## src/rtl/image_bcast_pkg.sv

```systemverilog
// ============================================================================
// Module      : image_bcast_pkg
// Description : Shared constants for the image broadcast block. Holds the
//               cfg-bus register map entries of the image datapath
//               (CFG_IMG_WR / CFG_IMG_RD / CFG_IMG_BC) and the bit positions
//               decoded from a CFG_IMG_BC write.
// Revision    : 1.0 - initial release
// ============================================================================
`default_nettype none

package image_bcast_pkg;

    // cfg-bus register map of the image datapath
    localparam int CFG_IMG_WR = 1;
    localparam int CFG_IMG_RD = 2;
    localparam int CFG_IMG_BC = 3;

    // Returns the index of the stats-clear bit (MSB of the cfg word)
    function automatic int stat_clr_bit(input int dwidth);
        return dwidth - 1;
    endfunction

endpackage

`default_nettype wire

```

## src/rtl/image_bcast.sv

```systemverilog
// ============================================================================
// Module      : image_bcast
// Description : Broadcasts every upstream image beat to LANE_NB kernel lanes.
//               A single hold register keeps the beat while each enabled lane
//               takes it on its own cycle; upstream advances once every
//               enabled lane has taken it. The lane-enable mask is written
//               over the cfg bus and only takes effect between packets.
// Ports       : clk, rst                 - clock, synchronous active-high reset
//               cfg_data/addr/valid      - cfg write port (CFG_IMG_BC)
//               image_bus/last/val/rdy   - upstream beat stream
//               lane_bus/last            - beat shared by all lanes
//               lane_val/rdy             - per-lane handshake
//               stat_beats/stat_pkts     - retired beat/packet counters
// Options     : IMG_BCAST_STATS_EN - enables the stat counters; otherwise
//               the stat ports are tied to zero.
// Revision    : 1.0 - initial release
// ============================================================================
`default_nettype none

module image_bcast
    import image_bcast_pkg::*;
#(
    parameter int CFG_DWIDTH = 32,
    parameter int CFG_AWIDTH = 5,
    parameter int GROUP_NB   = 4,
    parameter int IMG_WIDTH  = 16,
    parameter int LANE_NB    = 4
) (
    input  logic                          clk,
    input  logic                          rst,
    input  logic [CFG_DWIDTH-1:0]         cfg_data,
    input  logic [CFG_AWIDTH-1:0]         cfg_addr,
    input  logic                          cfg_valid,
    input  logic [GROUP_NB*IMG_WIDTH-1:0] image_bus,
    input  logic                          image_last,
    input  logic                          image_val,
    output logic                          image_rdy,
    output logic [GROUP_NB*IMG_WIDTH-1:0] lane_bus,
    output logic                          lane_last,
    output logic [LANE_NB-1:0]            lane_val,
    input  logic [LANE_NB-1:0]            lane_rdy,
    output logic [31:0]                   stat_beats,
    output logic [31:0]                   stat_pkts
);

    localparam int c_BUS_W = GROUP_NB * IMG_WIDTH;

    logic [c_BUS_W-1:0] r_buf_bus;
    logic               r_buf_last;
    logic               r_buf_val;
    logic [LANE_NB-1:0] r_done;
    logic               r_in_pkt;
    logic [LANE_NB-1:0] r_mask;
    logic [LANE_NB-1:0] r_mask_pend;
    logic               r_mask_set;

    logic [LANE_NB-1:0] w_lane_val;
    logic [LANE_NB-1:0] w_take;
    logic               w_complete;
    logic               w_load;
    logic               w_cfg_wr;
    logic               w_apply;
    logic               w_unused_cfg;

    // A beat is complete when every lane is either disabled, already done,
    // or taking it right now. With an all-zero mask this is true on the
    // first buffered cycle, so the stream drains without raising lane_val.
    always_comb begin
        w_lane_val = {LANE_NB{r_buf_val}} & r_mask & ~r_done;
        w_take     = w_lane_val & lane_rdy;
        w_complete = r_buf_val & (&(~r_mask | r_done | w_take));
    end

    // Combinational through lane_rdy so a completing beat is replaced on
    // the same edge (no bubble at full throughput).
    assign image_rdy = ~rst & (~r_buf_val | w_complete);
    assign w_load    = image_val & image_rdy;
    assign w_cfg_wr  = cfg_valid & (cfg_addr == CFG_AWIDTH'(CFG_IMG_BC));

    // The pending mask may only land on a packet boundary: either nothing is
    // buffered and no packet is open, or the last beat retires this cycle.
    assign w_apply = r_mask_set & ((~r_buf_val & ~r_in_pkt) | (w_complete & r_buf_last));

    assign lane_val  = w_lane_val;
    assign lane_bus  = r_buf_bus;
    assign lane_last = r_buf_last;

    // Only the low mask bits (and the clear bit, when stats exist) are
    // decoded; fold the whole word so the remaining bits are accounted for.
    assign w_unused_cfg = &{1'b0, cfg_data};

    always_ff @(posedge clk) begin
        if (rst) begin
            r_buf_val   <= 1'b0;
            r_done      <= '0;
            r_in_pkt    <= 1'b0;
            r_mask      <= '1;
            r_mask_pend <= '1;
            r_mask_set  <= 1'b0;
        end else begin
            if (w_load) begin
                r_buf_val <= 1'b1;
            end else if (w_complete) begin
                r_buf_val <= 1'b0;
            end

            r_done <= w_complete ? '0 : (r_done | w_take);

            if (w_complete) begin
                r_in_pkt <= ~r_buf_last;
            end

            if (w_apply) begin
                r_mask <= r_mask_pend;
            end

            // A write on the apply cycle wins: the new value stays pending.
            if (w_cfg_wr) begin
                r_mask_pend <= cfg_data[LANE_NB-1:0];
                r_mask_set  <= 1'b1;
            end else if (w_apply) begin
                r_mask_set  <= 1'b0;
            end
        end
    end

    // Payload needs no reset: it is only observed while r_buf_val is set.
    always_ff @(posedge clk) begin
        if (w_load) begin
            r_buf_bus  <= image_bus;
            r_buf_last <= image_last;
        end
    end

`ifdef IMG_BCAST_STATS_EN
    logic [31:0] r_stat_beats;
    logic [31:0] r_stat_pkts;
    logic        w_stat_clr;

    assign w_stat_clr = w_cfg_wr & cfg_data[stat_clr_bit(CFG_DWIDTH)];

    // A clear has priority; a beat retiring on the clear cycle is not counted.
    always_ff @(posedge clk) begin
        if (rst || w_stat_clr) begin
            r_stat_beats <= '0;
            r_stat_pkts  <= '0;
        end else if (w_complete) begin
            r_stat_beats <= r_stat_beats + 32'd1;
            if (r_buf_last) begin
                r_stat_pkts <= r_stat_pkts + 32'd1;
            end
        end
    end

    assign stat_beats = r_stat_beats;
    assign stat_pkts  = r_stat_pkts;
`else
    assign stat_beats = '0;
    assign stat_pkts  = '0;
`endif

endmodule

`default_nettype wire

```

## config.mk

```make
export PLATFORM = asap7
export DESIGN_NAME = image_bcast
export DESIGN_NICKNAME = d
export VERILOG_FILES = /design/src/rtl/image_bcast_pkg.sv /design/src/rtl/image_bcast.sv
export SDC_FILE = /design/constraint.sdc
export NUM_CORES = 1
export LEC_CHECK = 0
export BUFFER_PORTS_ARGS = -buffer_cell BUFx2_ASAP7_75t_R
export CAP_MARGIN = 20
export CORE_MARGIN = 1
export CORE_UTILIZATION = 30
export CORNER = TC
export CTS_CLUSTER_DIAMETER = 30
export DETAILED_ROUTE_END_ITERATION = 8
export SYNTH_ARGS = -nofsm -noshare
export SYNTH_HDL_FRONTEND = slang
export SYNTH_SLANG_ARGS = --single-unit
export TNS_END_PERCENT = 20
```

## constraint.sdc

```tcl
# times in ps, capacitances in fF
create_clock -name clk -period 415 [get_ports clk]
set_input_delay 83 -clock clk [delete_from_list [all_inputs] [get_ports clk]]
set_output_delay 83 -clock clk [all_outputs]
set_load 1 [all_outputs]
```

==> results of run 1 <==
cell families after synthesis:
kind of cell,Yosys count,synth area share (%)
AO/OA/AOI/OAI,94,23.8
AND/OR/NAND/NOR,100,15.7
other,1,0.0781
flip-flops,80,41.7
buffers and inverters,170,18.8
worst paths after layout:
check	start	endpoint	slack, ps
max	r_buf_val	image_rdy	67
min	image_bus[19]	lane_bus[19]	35
max reg2reg	r_mask[0]	lane_bus[35]	111
min reg2reg	r_in_pkt	r_in_pkt	71
cell usage after synthesis:
| library cell | n | area share (%) |
|---|---|---|
| NOR2x1_ASAP7_75t_R | 68 | 11 |
| BUFx6f_ASAP7_75t_R | 6 | 1.6 |
| AO22x2_ASAP7_75t_R | 50 | 13 |
| DFFHQNx1_ASAP7_75t_R | 80 | 42 |
| INVx1_ASAP7_75t_R | 80 | 6.2 |
| AO211x2_ASAP7_75t_R | 6 | 2.5 |
| OR5x1_ASAP7_75t_R | 1 | 0.21 |
| NAND2x1_ASAP7_75t_R | 14 | 2.2 |
| OR4x1_ASAP7_75t_R | 1 | 0.18 |
| AND2x2_ASAP7_75t_R | 4 | 0.62 |
| OA211x2_ASAP7_75t_R | 6 | 1.2 |
| AO22x1_ASAP7_75t_R | 15 | 3.5 |
| AND4x1_ASAP7_75t_R | 1 | 0.18 |
| AO221x1_ASAP7_75t_R | 1 | 0.26 |
| AO33x2_ASAP7_75t_R | 1 | 0.26 |
| BUFx2_ASAP7_75t_R | 81 | 11 |
| OA33x2_ASAP7_75t_R | 1 | 0.26 |
| TIELOx1_ASAP7_75t_R | 1 | 0.078 |
| AOI21x1_ASAP7_75t_R | 3 | 0.62 |
| OA21x2_ASAP7_75t_R | 5 | 0.91 |
| OA31x2_ASAP7_75t_R | 1 | 0.39 |
| INVx2_ASAP7_75t_R | 1 | 0.10 |
| AO21x1_ASAP7_75t_R | 5 | 0.78 |
| OR2x2_ASAP7_75t_R | 5 | 0.78 |
| AND3x1_ASAP7_75t_R | 6 | 0.94 |
| BUFx3_ASAP7_75t_R | 2 | 0.31 |
per-stage QoR:
stage	area [um^2]	utilization [%]	std cells	worst slack [ps]
after detailed placement	66.5	36.2	677	79.1
final	68.9	37.5	693	67.0
after CTS	68.9	37.5	693	60.8
after global placement	66.5	36.2	677	82.9
after global routing	68.9	37.5	693	47.9
after floorplan	58.8	-	508	131
power groups by stage:
stage / registers (mW) / logic (mW) / clock network, mW
after global placement: 0.314 / 0.151 / 0
after CTS: 0.305 / 0.153 / 0.191
after global routing: 0.307 / 0.161 / 0.198
final: 0.304 / 0.151 / 0.186
after floorplan: 0.311 / 0.103 / 0
after detailed placement: 0.314 / 0.152 / 0
worst max-delay path, delay by kind of cell (launching register included):
family          cells  cell delay [ps]
simple gates        1               13
compound gates      1               45
flops               1               75
buf+inv             2               67
cell type report:
cell class                 count  area, um^2  area share, %
timing repair buffer         158        11.7           17.0
inverter                      81        3.56           5.16
tie                           64        2.80           4.06
tap                          100        2.92           4.23
clock inverter                 5       0.700           1.02
sequential                    80        23.3           33.8
clock buffer                  11        1.79           2.60
multi-input combinational    194        22.1           32.1
cells in the final DEF (no fill, tap or decap), types with 2 or more instances in the layout:
master / synthesis / routed
AND3x1_ASAP7_75t_R: 6 / 6
BUFx24_ASAP7_75t_R: 0 / 2
DFFHQNx1_ASAP7_75t_R: 80 / 80
NOR2x1_ASAP7_75t_R: 68 / 68
AO22x1_ASAP7_75t_R: 15 / 15
AO211x2_ASAP7_75t_R: 6 / 6
INVx6_ASAP7_75t_R: 0 / 2
OA211x2_ASAP7_75t_R: 6 / 6
BUFx4_ASAP7_75t_R: 0 / 9
NAND2x1_ASAP7_75t_R: 14 / 14
BUFx6f_ASAP7_75t_R: 6 / 2
AND2x2_ASAP7_75t_R: 4 / 4
OR2x2_ASAP7_75t_R: 5 / 5
AO21x1_ASAP7_75t_R: 5 / 5
BUFx3_ASAP7_75t_R: 2 / 5
TIELOx1_ASAP7_75t_R: 1 / 64
OA21x2_ASAP7_75t_R: 5 / 5
AO22x2_ASAP7_75t_R: 50 / 50
BUFx2_ASAP7_75t_R: 81 / 151
INVx1_ASAP7_75t_R: 80 / 80
INVx3_ASAP7_75t_R: 0 / 2
AOI21x1_ASAP7_75t_R: 3 / 3
sequential cells by signal (all words and copies together) (netlist names):
name         flops
lane_bus        64
r_mask_set       1
r_done           4
r_mask_pend      4
lane_last        1
r_in_pkt         1
r_mask           4
r_buf_val        1
metal layers:
metal  GRT usage, %  vias up
M6                0        0
M1                -     1582
M5             3.93        0
M3             11.1      279
M2             12.8     1969
M7                0        -
M4             3.40      128
==> results.toml, run 1 <==
[timing]
max_transition_viols_final = 0
worst_clk_skew_ps = 5.23
timing.final.setup_violations = 0
timing.max_slew.rel_slack_pct = 64.8
fin_worst_hold_slack_ps = 34.5
rsz0062_at_grt = "no"
fmax_mhz = 2870
report.final.hold_viol_count = 0
worst_pin_slew_ps = 113
finalCritPeriodShare_pct = 83.8
crit_path_time_final_ps = 348
setup-tns-final_ps = 0

[power_and_ir_drop]
portion_of_total_power_attributed_to_sequential_cells_pct = 47.4
power.share.combinational_pct = 23.6
swShare_pct = 28.3
internal_power_uw = 460
irDropWorstVdd_uv = 1970
power_frac_clock_pct = 29.0
switching_power_uw = 182
p_leak_nw = 52.1
p_per_area_nw_per_um2 = 9310
design_power_total_uw = 642

[synth]
post_synth_instance_area_um2 = 56.0
synth_seq_cells = 80
ys_seq_area_share_pct = 41.7
syn_avg_cell_area_um2 = 0.126
synth.lib_cells_used.distinct = 26
synth_warnings = 1
postSynthCellCount = 445

[die]
design.core.area_um2 = 184
die_width_um = 15.7
fp-row-count = 50
die_area_um2 = 245
die_h_um = 15.7
io-pin-count = 244
start_util_pct = 30.5

[setup_path]
worst-path-max-fanout = 8
path_class = "reg -> out"
timing.critical_path.to_type = "primary output"
cp_slowest_stage_delay_ps = 75
worst_r2r_path_depth = 6
crit_path_cell_trace = "INVx1 > OA31x2 > NOR2x1 > BUFx2"
timing.critical_path.from_type = "flop"
worst_ep_arrival_time_ps = 265
critical_path_required_ps = 332
critical-path-slowest-cell = "DFFHQNx1_ASAP7_75t_R"

[hold_path]
hold_path.class = "in -> reg"
hold-path-cell-count = 2

[layout]
nFillCells = 912
antenna_cells_inserted = 0
final_net_count = 698
drive_gt1_share_pct = 42.8
areaGrowthSynthToFinish_pct = 23.1

[clocking]
postCtsSetupRepairBufs = 0
tritoncts_clock_tree = "done"
clk_pin_slew_ps = 29
cts.sinks = 80
htree_levels = 3
clk_root_buffer_cell = "BUFx4_ASAP7_75t_R"
post_cts_hold_buffer_count = 0
cts_repair_resize_count = 0
insertion_delay_ps = 66
cts_buffers = 9
largest_buffer_count_on_any_clock_path = 2

[global_routing]
globalRouteTotalUtil_pct = 6.29
overflow = 0
first_global_vias = 4065
pin_count_of_the_biggest_net_entering_global_routing = 35
grt_first_pass_wirelength_um = 1950

[place]
io_buffers = 151
routability_driven_placement_congestion_ratio = 0.546
dp_hpwl_um = 964

[detailed_routing]
routed-via-count = 3958
first_pass_iters = 4
dr_wl_m4_um = 144
drc_errors = 0
route.layer.m2.wl_um = 476
postRouteAntennaNets = 0
wirelength_um = 1270
detail_route.vias_per_cell = 5.71
dr_wl_m3_um = 525
detail_route.iter0.violations = 91
routed_wire_length_per_instance_um = 1.83
top_layer = "M5"

[outcome]
outcome = "complete, no violations"

[job]
cap_violations = 0
Power figures use the tool's default switching activity.
==> inputs of run 2 (changes only) <==
- ABC_AREA: unset -> 1
- clock period: 415 -> 330 ps (I/O delays scaled with it)
==> results.toml, run 2 <==
[synth]
leading_cell_types_by_total_area_after_synthesis = "DFFHQNx1_ASAP7_75t_R 41%, OAI21x1_ASAP7_75t_R 14%, INVx1_ASAP7_75t_R 12%"
post_synth_instance_area_um2 = 57.2
synth_warnings = 1
post-synth-top-area-fraction_pct = 40.8
synth_seq_cells = 80
yosys.cell_count.top_type = "INVx1_ASAP7_75t_R"
syn_avg_cell_area_um2 = 0.115
async_reset_ff_share_pct = 0
postSynthCellCount = 499
ys_seq_area_share_pct = 40.8
synthFlopType = "DFFHQNx1_ASAP7_75t_R"
synthDominantAreaCellType = "DFFHQNx1_ASAP7_75t_R"
synth.lib_cells_used.distinct = 22
ys_top_cells_by_count = "151 x INVx1_ASAP7_75t_R, 80 x DFFHQNx1_ASAP7_75t_R, 69 x BUFx2_ASAP7_75t_R, 69 x OAI21x1_ASAP7_75t_R, 50 x NAND2x1_ASAP7_75t_R"

[timing]
timing.max_slew.rel_slack_pct = 64.2
final.setup.worst_slack_ps = 11.9
fin_worst_hold_slack_ps = 17.3
max_transition_viols_final = 0
report.final.hold_viol_count = 0
worst_pin_slew_ps = 115
worst_clk_skew_ps = 3.70
timing.final.setup_violations = 0
rsz0062_at_grt = "yes"
crit_path_time_final_ps = 318
fmax_mhz = 3140
finalCritPeriodShare_pct = 96.4

[power_and_ir_drop]
power_frac_clock_pct = 24.4
irDropWorstVdd_uv = 2550
p_leak_nw = 55.0
swShare_pct = 30.0
switching_power_uw = 226
internal_power_uw = 528
portion_of_total_power_attributed_to_sequential_cells_pct = 47.2
power.share.combinational_pct = 28.3
p_per_area_nw_per_um2 = 10600

[clocking]
tritoncts_clock_tree = "done"
largest_buffer_count_on_any_clock_path = 2
clk_root_buffer_cell = "BUFx4_ASAP7_75t_R"
htree_levels = 3
post_cts_hold_buffer_count = 0
cts.sinks = 80
cts_buffers = 9
insertion_delay_ps = 63
clk_pin_slew_ps = 25

[layout]
areaGrowthSynthToFinish_pct = 23.9
most-common-layout-cells = "152 x BUFx2_ASAP7_75t_R, 151 x INVx1_ASAP7_75t_R, 79 x DFFHQNx1_ASAP7_75t_R"
largest_register_ff_count = 64
final_net_count = 768
antenna_cells_inserted = 0
layout_commonest_cell = "BUFx2_ASAP7_75t_R"
drive_gt1_share_pct = 31.8
total_area_of_multi_input_combinational_cells_um2 = 20.5
finalInstanceArea_um2 = 70.9
nFillCells = 994
regArea_um2 = 23.3

[detailed_routing]
wirelength_um = 1030
drc_errors = 0
first_pass_iters = 2
postRouteAntennaNets = 0
detail_route.iter0.violations = 55
routed-via-count = 3639
routed_wire_length_per_instance_um = 1.35
detail_route.vias_per_cell = 4.77

[setup_path]
critical-path-slowest-cell = "DFFHQNx1_ASAP7_75t_R"
cp_slowest_stage_delay_ps = 56
timing.critical_path.from_type = "flop"
crit_path_cell_trace = "INVx1 > NOR2x1 > OAI21x1 > NAND3x1 > OAI21x1 > AND2x2 > BUFx2"
worst_ep_arrival_time_ps = 252
critical_path_required_ps = 264
path_class = "reg -> out"
crit_path_frequent_cell = "OAI21x1_ASAP7_75t_R"
path_buf_inv = 2
worst-path-max-fanout = 3
timing.critical_path.to_type = "primary output"
worst_path_dominant_cell_family = "simple AND/OR/NAND/NOR gates"

[place]
dpl_worst_slack_ps = 21.7
dpl_cell_area_um2 = 69.0
routability_driven_placement_congestion_ratio = 0.548
dp_hpwl_um = 872
io_buffers = 151

[die]
die_width_um = 15.8
die_area_um2 = 250
die_h_um = 15.8
io-pin-count = 244
start_util_pct = 30.8
fp-row-count = 50
design.core.area_um2 = 186

[job]
cap_violations = 0

[global_routing]
pin_count_of_the_biggest_net_entering_global_routing = 57
globalRouteTotalUtil_pct = 5.15
first_global_vias = 3642
grt_first_pass_wirelength_um = 1620
overflow = 0

[hold_path]
hold_path.class = "in -> reg"

[outcome]
outcome = "complete, no violations"
==> run 2: cell types whose count changed after synthesis, sizes merged, moves of 7 or more <==
cell	before	now
INV	81	153
OAI21	0	69
AO22	65	0
NOR2	68	6
NAND2	14	70
BUF	89	79
AO21	5	13
NAND3	0	7
==> run 2: path summary, 6_finish.rpt <==
| path | depth (start not counted) | slack [ps] | from | endpoint |
|---|---|---|---|---|
| worst max-delay path | 7 | 12 | r_done[2] | image_rdy |
| worst min-delay path | 3 | 17 | image_bus[33] | lane_bus[33] |
| worst max register to register | 10 | 23 | r_done[0] | lane_bus[56] |
| worst min register to register | 1 | 59 | r_in_pkt | r_in_pkt |
==> run 2: stage by stage <==
stage	TNS (ps)	instances	total power [mW]	util (%)
final	0	763	0.755	38.1
after global routing	-10.2	763	0.788	38.1
after global placement	0	745	0.584	37.1
after CTS	0	763	0.765	38.1
after detailed placement	0	745	0.584	37.1
after floorplan	0	562	0.524	-
==> run 2: per-layer routing <==
layer  routed length [um]  global-route usage [%]
M2                    377                    10.1
M3                    367                    7.76
M4                    162                    4.28
M5                    120                    3.85
M6                      0                       0
M7                      0                       0
==> run 2: cell type report <==
class                   instances  area share, %
clock buffers                  15           2.34
clock inverters                 1          0.103
flip-flops and latches         80           32.9
inverters                     153           9.48
tie cells                      64           3.95
repair buffers                164           18.2
well taps                     100           4.11
multi-input cells             186           28.9
==> run 2: kinds of logic (layout without fill, tap and decap cells) <==
| family | after synthesis | in the layout | share of synthesized area [%] |
|---|---|---|---|
| buf+inv | 232 | 333 | 23.4 |
| flops | 80 | 80 | 40.8 |
| simple gates | 96 | 96 | 18.0 |
| compound gates | 90 | 90 | 17.8 |
| other cells | 1 | 64 | 0.0764 |
==> run 2: power by group through the flow <==
| stage | combinational, mW | sequential (mW) | clock [mW] |
|---|---|---|---|
| floorplan | 0.156 | 0.367 | 0 |
| global placement | 0.215 | 0.368 | 0 |
| detailed placement | 0.215 | 0.368 | 0 |
| CTS | 0.217 | 0.357 | 0.191 |
| global route | 0.229 | 0.358 | 0.201 |
| finish | 0.214 | 0.356 | 0.184 |
==> run 2: repair_timing <==
| action | in CTS | in global routing |
|---|---|---|
| gates resized for setup | 1 | 0 |
| pin swaps | 1 | 2 |
| setup buffers | 2 | 0 |
| endpoints found under the setup margin | 1 | 9 |
==> run 2: tightest hold or removal path, stage by stage <==
cell                 delay (ps)
BUFx2_ASAP7_75t_R            15
INVx1_ASAP7_75t_R             8
OAI21x1_ASAP7_75t_R           8
==> inputs of run 3 (changes only) <==
- RECOVER_POWER: unset -> 25
- clock period: 330 -> 314 ps (I/O delays scaled with it)
==> results.toml, run 3 (synthesized netlist as in run 2, its figures left out) <==
[power_and_ir_drop]
design_power_total_uw = 839
p_per_area_nw_per_um2 = 11700
irDropWorstVdd_uv = 3040
p_leak_nw = 56.8

[setup_path]
crit_path_frequent_cell = "INVx2_ASAP7_75t_R"
critical_path_required_ps = 251
worst-path-max-fanout = 5
path_class = "reg -> out"
timing.critical_path.from_type = "flop"
critical-path-slowest-cell = "DFFHQNx2_ASAP7_75t_R"
worstSetupStartpoint = "r_buf_val"
cp_slowest_stage_delay_ps = 78
worst_ep_arrival_time_ps = 242
path_buf_inv = 3
crit_path_cell_trace = "INVx2 > AO21x1 > INVx2 > OAI21x1 > AND2x2 > BUFx3"
worst_r2r_path_depth = 11
timing.critical_path.depth = 6
timing.critical_path.to_type = "primary output"
worst_path_dominant_cell_family = "flip-flops"
regToRegStartpoint = "r_done[2]"

[timing]
rsz0062_at_grt = "yes"
final.setup.worst_slack_ps = 8.85
finalCritPeriodShare_pct = 97.2
worst_pin_slew_ps = 74.4
timing.final.setup_violations = 0
crit_path_time_final_ps = 305
setup-tns-final_ps = 0
max_transition_viols_final = 0
worst_clk_skew_ps = 4.26
fmax_mhz = 3280
timing.max_slew.rel_slack_pct = 76.7
report.final.hold_viol_count = 0

[die]
die_width_um = 15.8
die_h_um = 15.8
die_area_um2 = 250
fp-row-count = 50
start_util_pct = 30.8
design.core.area_um2 = 186
io-pin-count = 244

[outcome]
outcome = "complete, no violations"

[global_routing]
grt_first_pass_wirelength_um = 1680
pin_count_of_the_biggest_net_entering_global_routing = 24
first_global_vias = 3825
globalRouteTotalUtil_pct = 5.28
overflow = 0

[place]
dp_hpwl_um = 896
io_buffers = 151
post-place-cells = 750
routability_driven_placement_congestion_ratio = 0.531
dpl_worst_slack_ps = 10.2

[clocking]
insertion_delay_ps = 64
post_cts_hold_buffer_count = 0
clk_root_buffer_cell = "BUFx4_ASAP7_75t_R"
largest_buffer_count_on_any_clock_path = 2
cts.sinks = 80
tritoncts_clock_tree = "done"
cts_buffers = 9
clk_pin_slew_ps = 28
htree_levels = 3

[job]
cap_violations = 0

[layout]
final_core_util_pct = 38.7
areaGrowthSynthToFinish_pct = 25.7
final_net_count = 776
largest_register_ff_count = 64
layout_commonest_cell = "INVx1_ASAP7_75t_R"
antenna_cells_inserted = 0
drive_gt1_share_pct = 32.6
post_layout_nonfiller_instances = 771
most-common-layout-cells = "151 x INVx1_ASAP7_75t_R, 150 x BUFx2_ASAP7_75t_R, 79 x DFFHQNx1_ASAP7_75t_R"

[detailed_routing]
drc_errors = 0
routed_wire_length_per_instance_um = 1.36
routed-via-count = 3728
detail_route.iter0.violations = 15
wirelength_um = 1050
postRouteAntennaNets = 0
detail_route.vias_per_cell = 4.84
first_pass_iters = 3

[hold_path]
timing.hold.worst.start = "image_bus[14]"
hold-path-cell-count = 3
hold_path.class = "in -> reg"
[run 3: cell count changes in the layout (fill, tap and decap cells not counted)]
cell	before	now
BUFx3_ASAP7_75t_R	5	12
INVx3_ASAP7_75t_R	1	2
BUFx6f_ASAP7_75t_R	7	10
BUFx10_ASAP7_75t_R	1	3
BUFx2_ASAP7_75t_R	152	150
BUFx4f_ASAP7_75t_R	4	1
[run 3: worst reg2reg max path, stage delays in order (launching register included)]
cell and delay [ps]:
DFFHQNx1_ASAP7_75t_R 57, INVx1_ASAP7_75t_R 16, NOR2x1_ASAP7_75t_R 15, OAI21x1_ASAP7_75t_R 14, NAND3x1_ASAP7_75t_R 19, OAI21x1_ASAP7_75t_R 15
BUFx3_ASAP7_75t_R 24, NAND3x2_ASAP7_75t_R 19, BUFx6f_ASAP7_75t_R 26, BUFx3_ASAP7_75t_R 37, NAND2x1_ASAP7_75t_R 18, OAI21x1_ASAP7_75t_R 9
[run 3: layout make-up]
type                            count  area (um^2)
Multi-Input combinational cell    186         20.5
Inverter                          153         6.72
Tap cell                          100         2.92
Tie cell                           64         2.80
Sequential cell                    80         23.3
Timing Repair Buffer              172         13.4
Clock buffer                       14         2.08
Fill cell                         964          114
Clock inverter                      2        0.146
[run 3: what timing repair did]
item                       CTS  global route
setup endpoints to repair    1             1
setup buffers                5             0
pin swaps                    2             0
gates resized for setup      1             1
[run 3: path summary, 6_finish.rpt]
kind / to / slack, ps
worst max-delay path: image_rdy / 9
worst min-delay path: lane_bus[14] / 12
worst max register to register: lane_bus[7] / 31
worst min register to register: r_in_pkt / 60
[run 3: layer usage]
| metal | global-route usage (%) | wire, um | part of all wire (%) | vias to the layer above |
|---|---|---|---|---|
| M7 | 0 | 0 | 0 | - |
| M5 | 3.70 | 117 | 11 | 0 |
| M2 | 10.5 | 384 | 37 | 1692 |
| M1 | - | - | - | 1642 |
| M6 | 0 | 0 | 0 | 0 |
| M3 | 8.42 | 391 | 37 | 263 |
| M4 | 3.93 | 158 | 15 | 131 |
[run 3: report_power, final]
part	switching, mW	internal (mW)
logic	0.124	0.102
registers	0.0128	0.362
clock network	0.107	0.131
total	0.244	0.595
[run 3: stage by stage]
stage	hold WS, ps	instance area [um^2]
finish	11.8	71.9
global route	6.67	71.9
CTS	9.01	71.9
detailed placement	60.5	69.2
global placement	59.8	69.2
floorplan	57.8	60.0
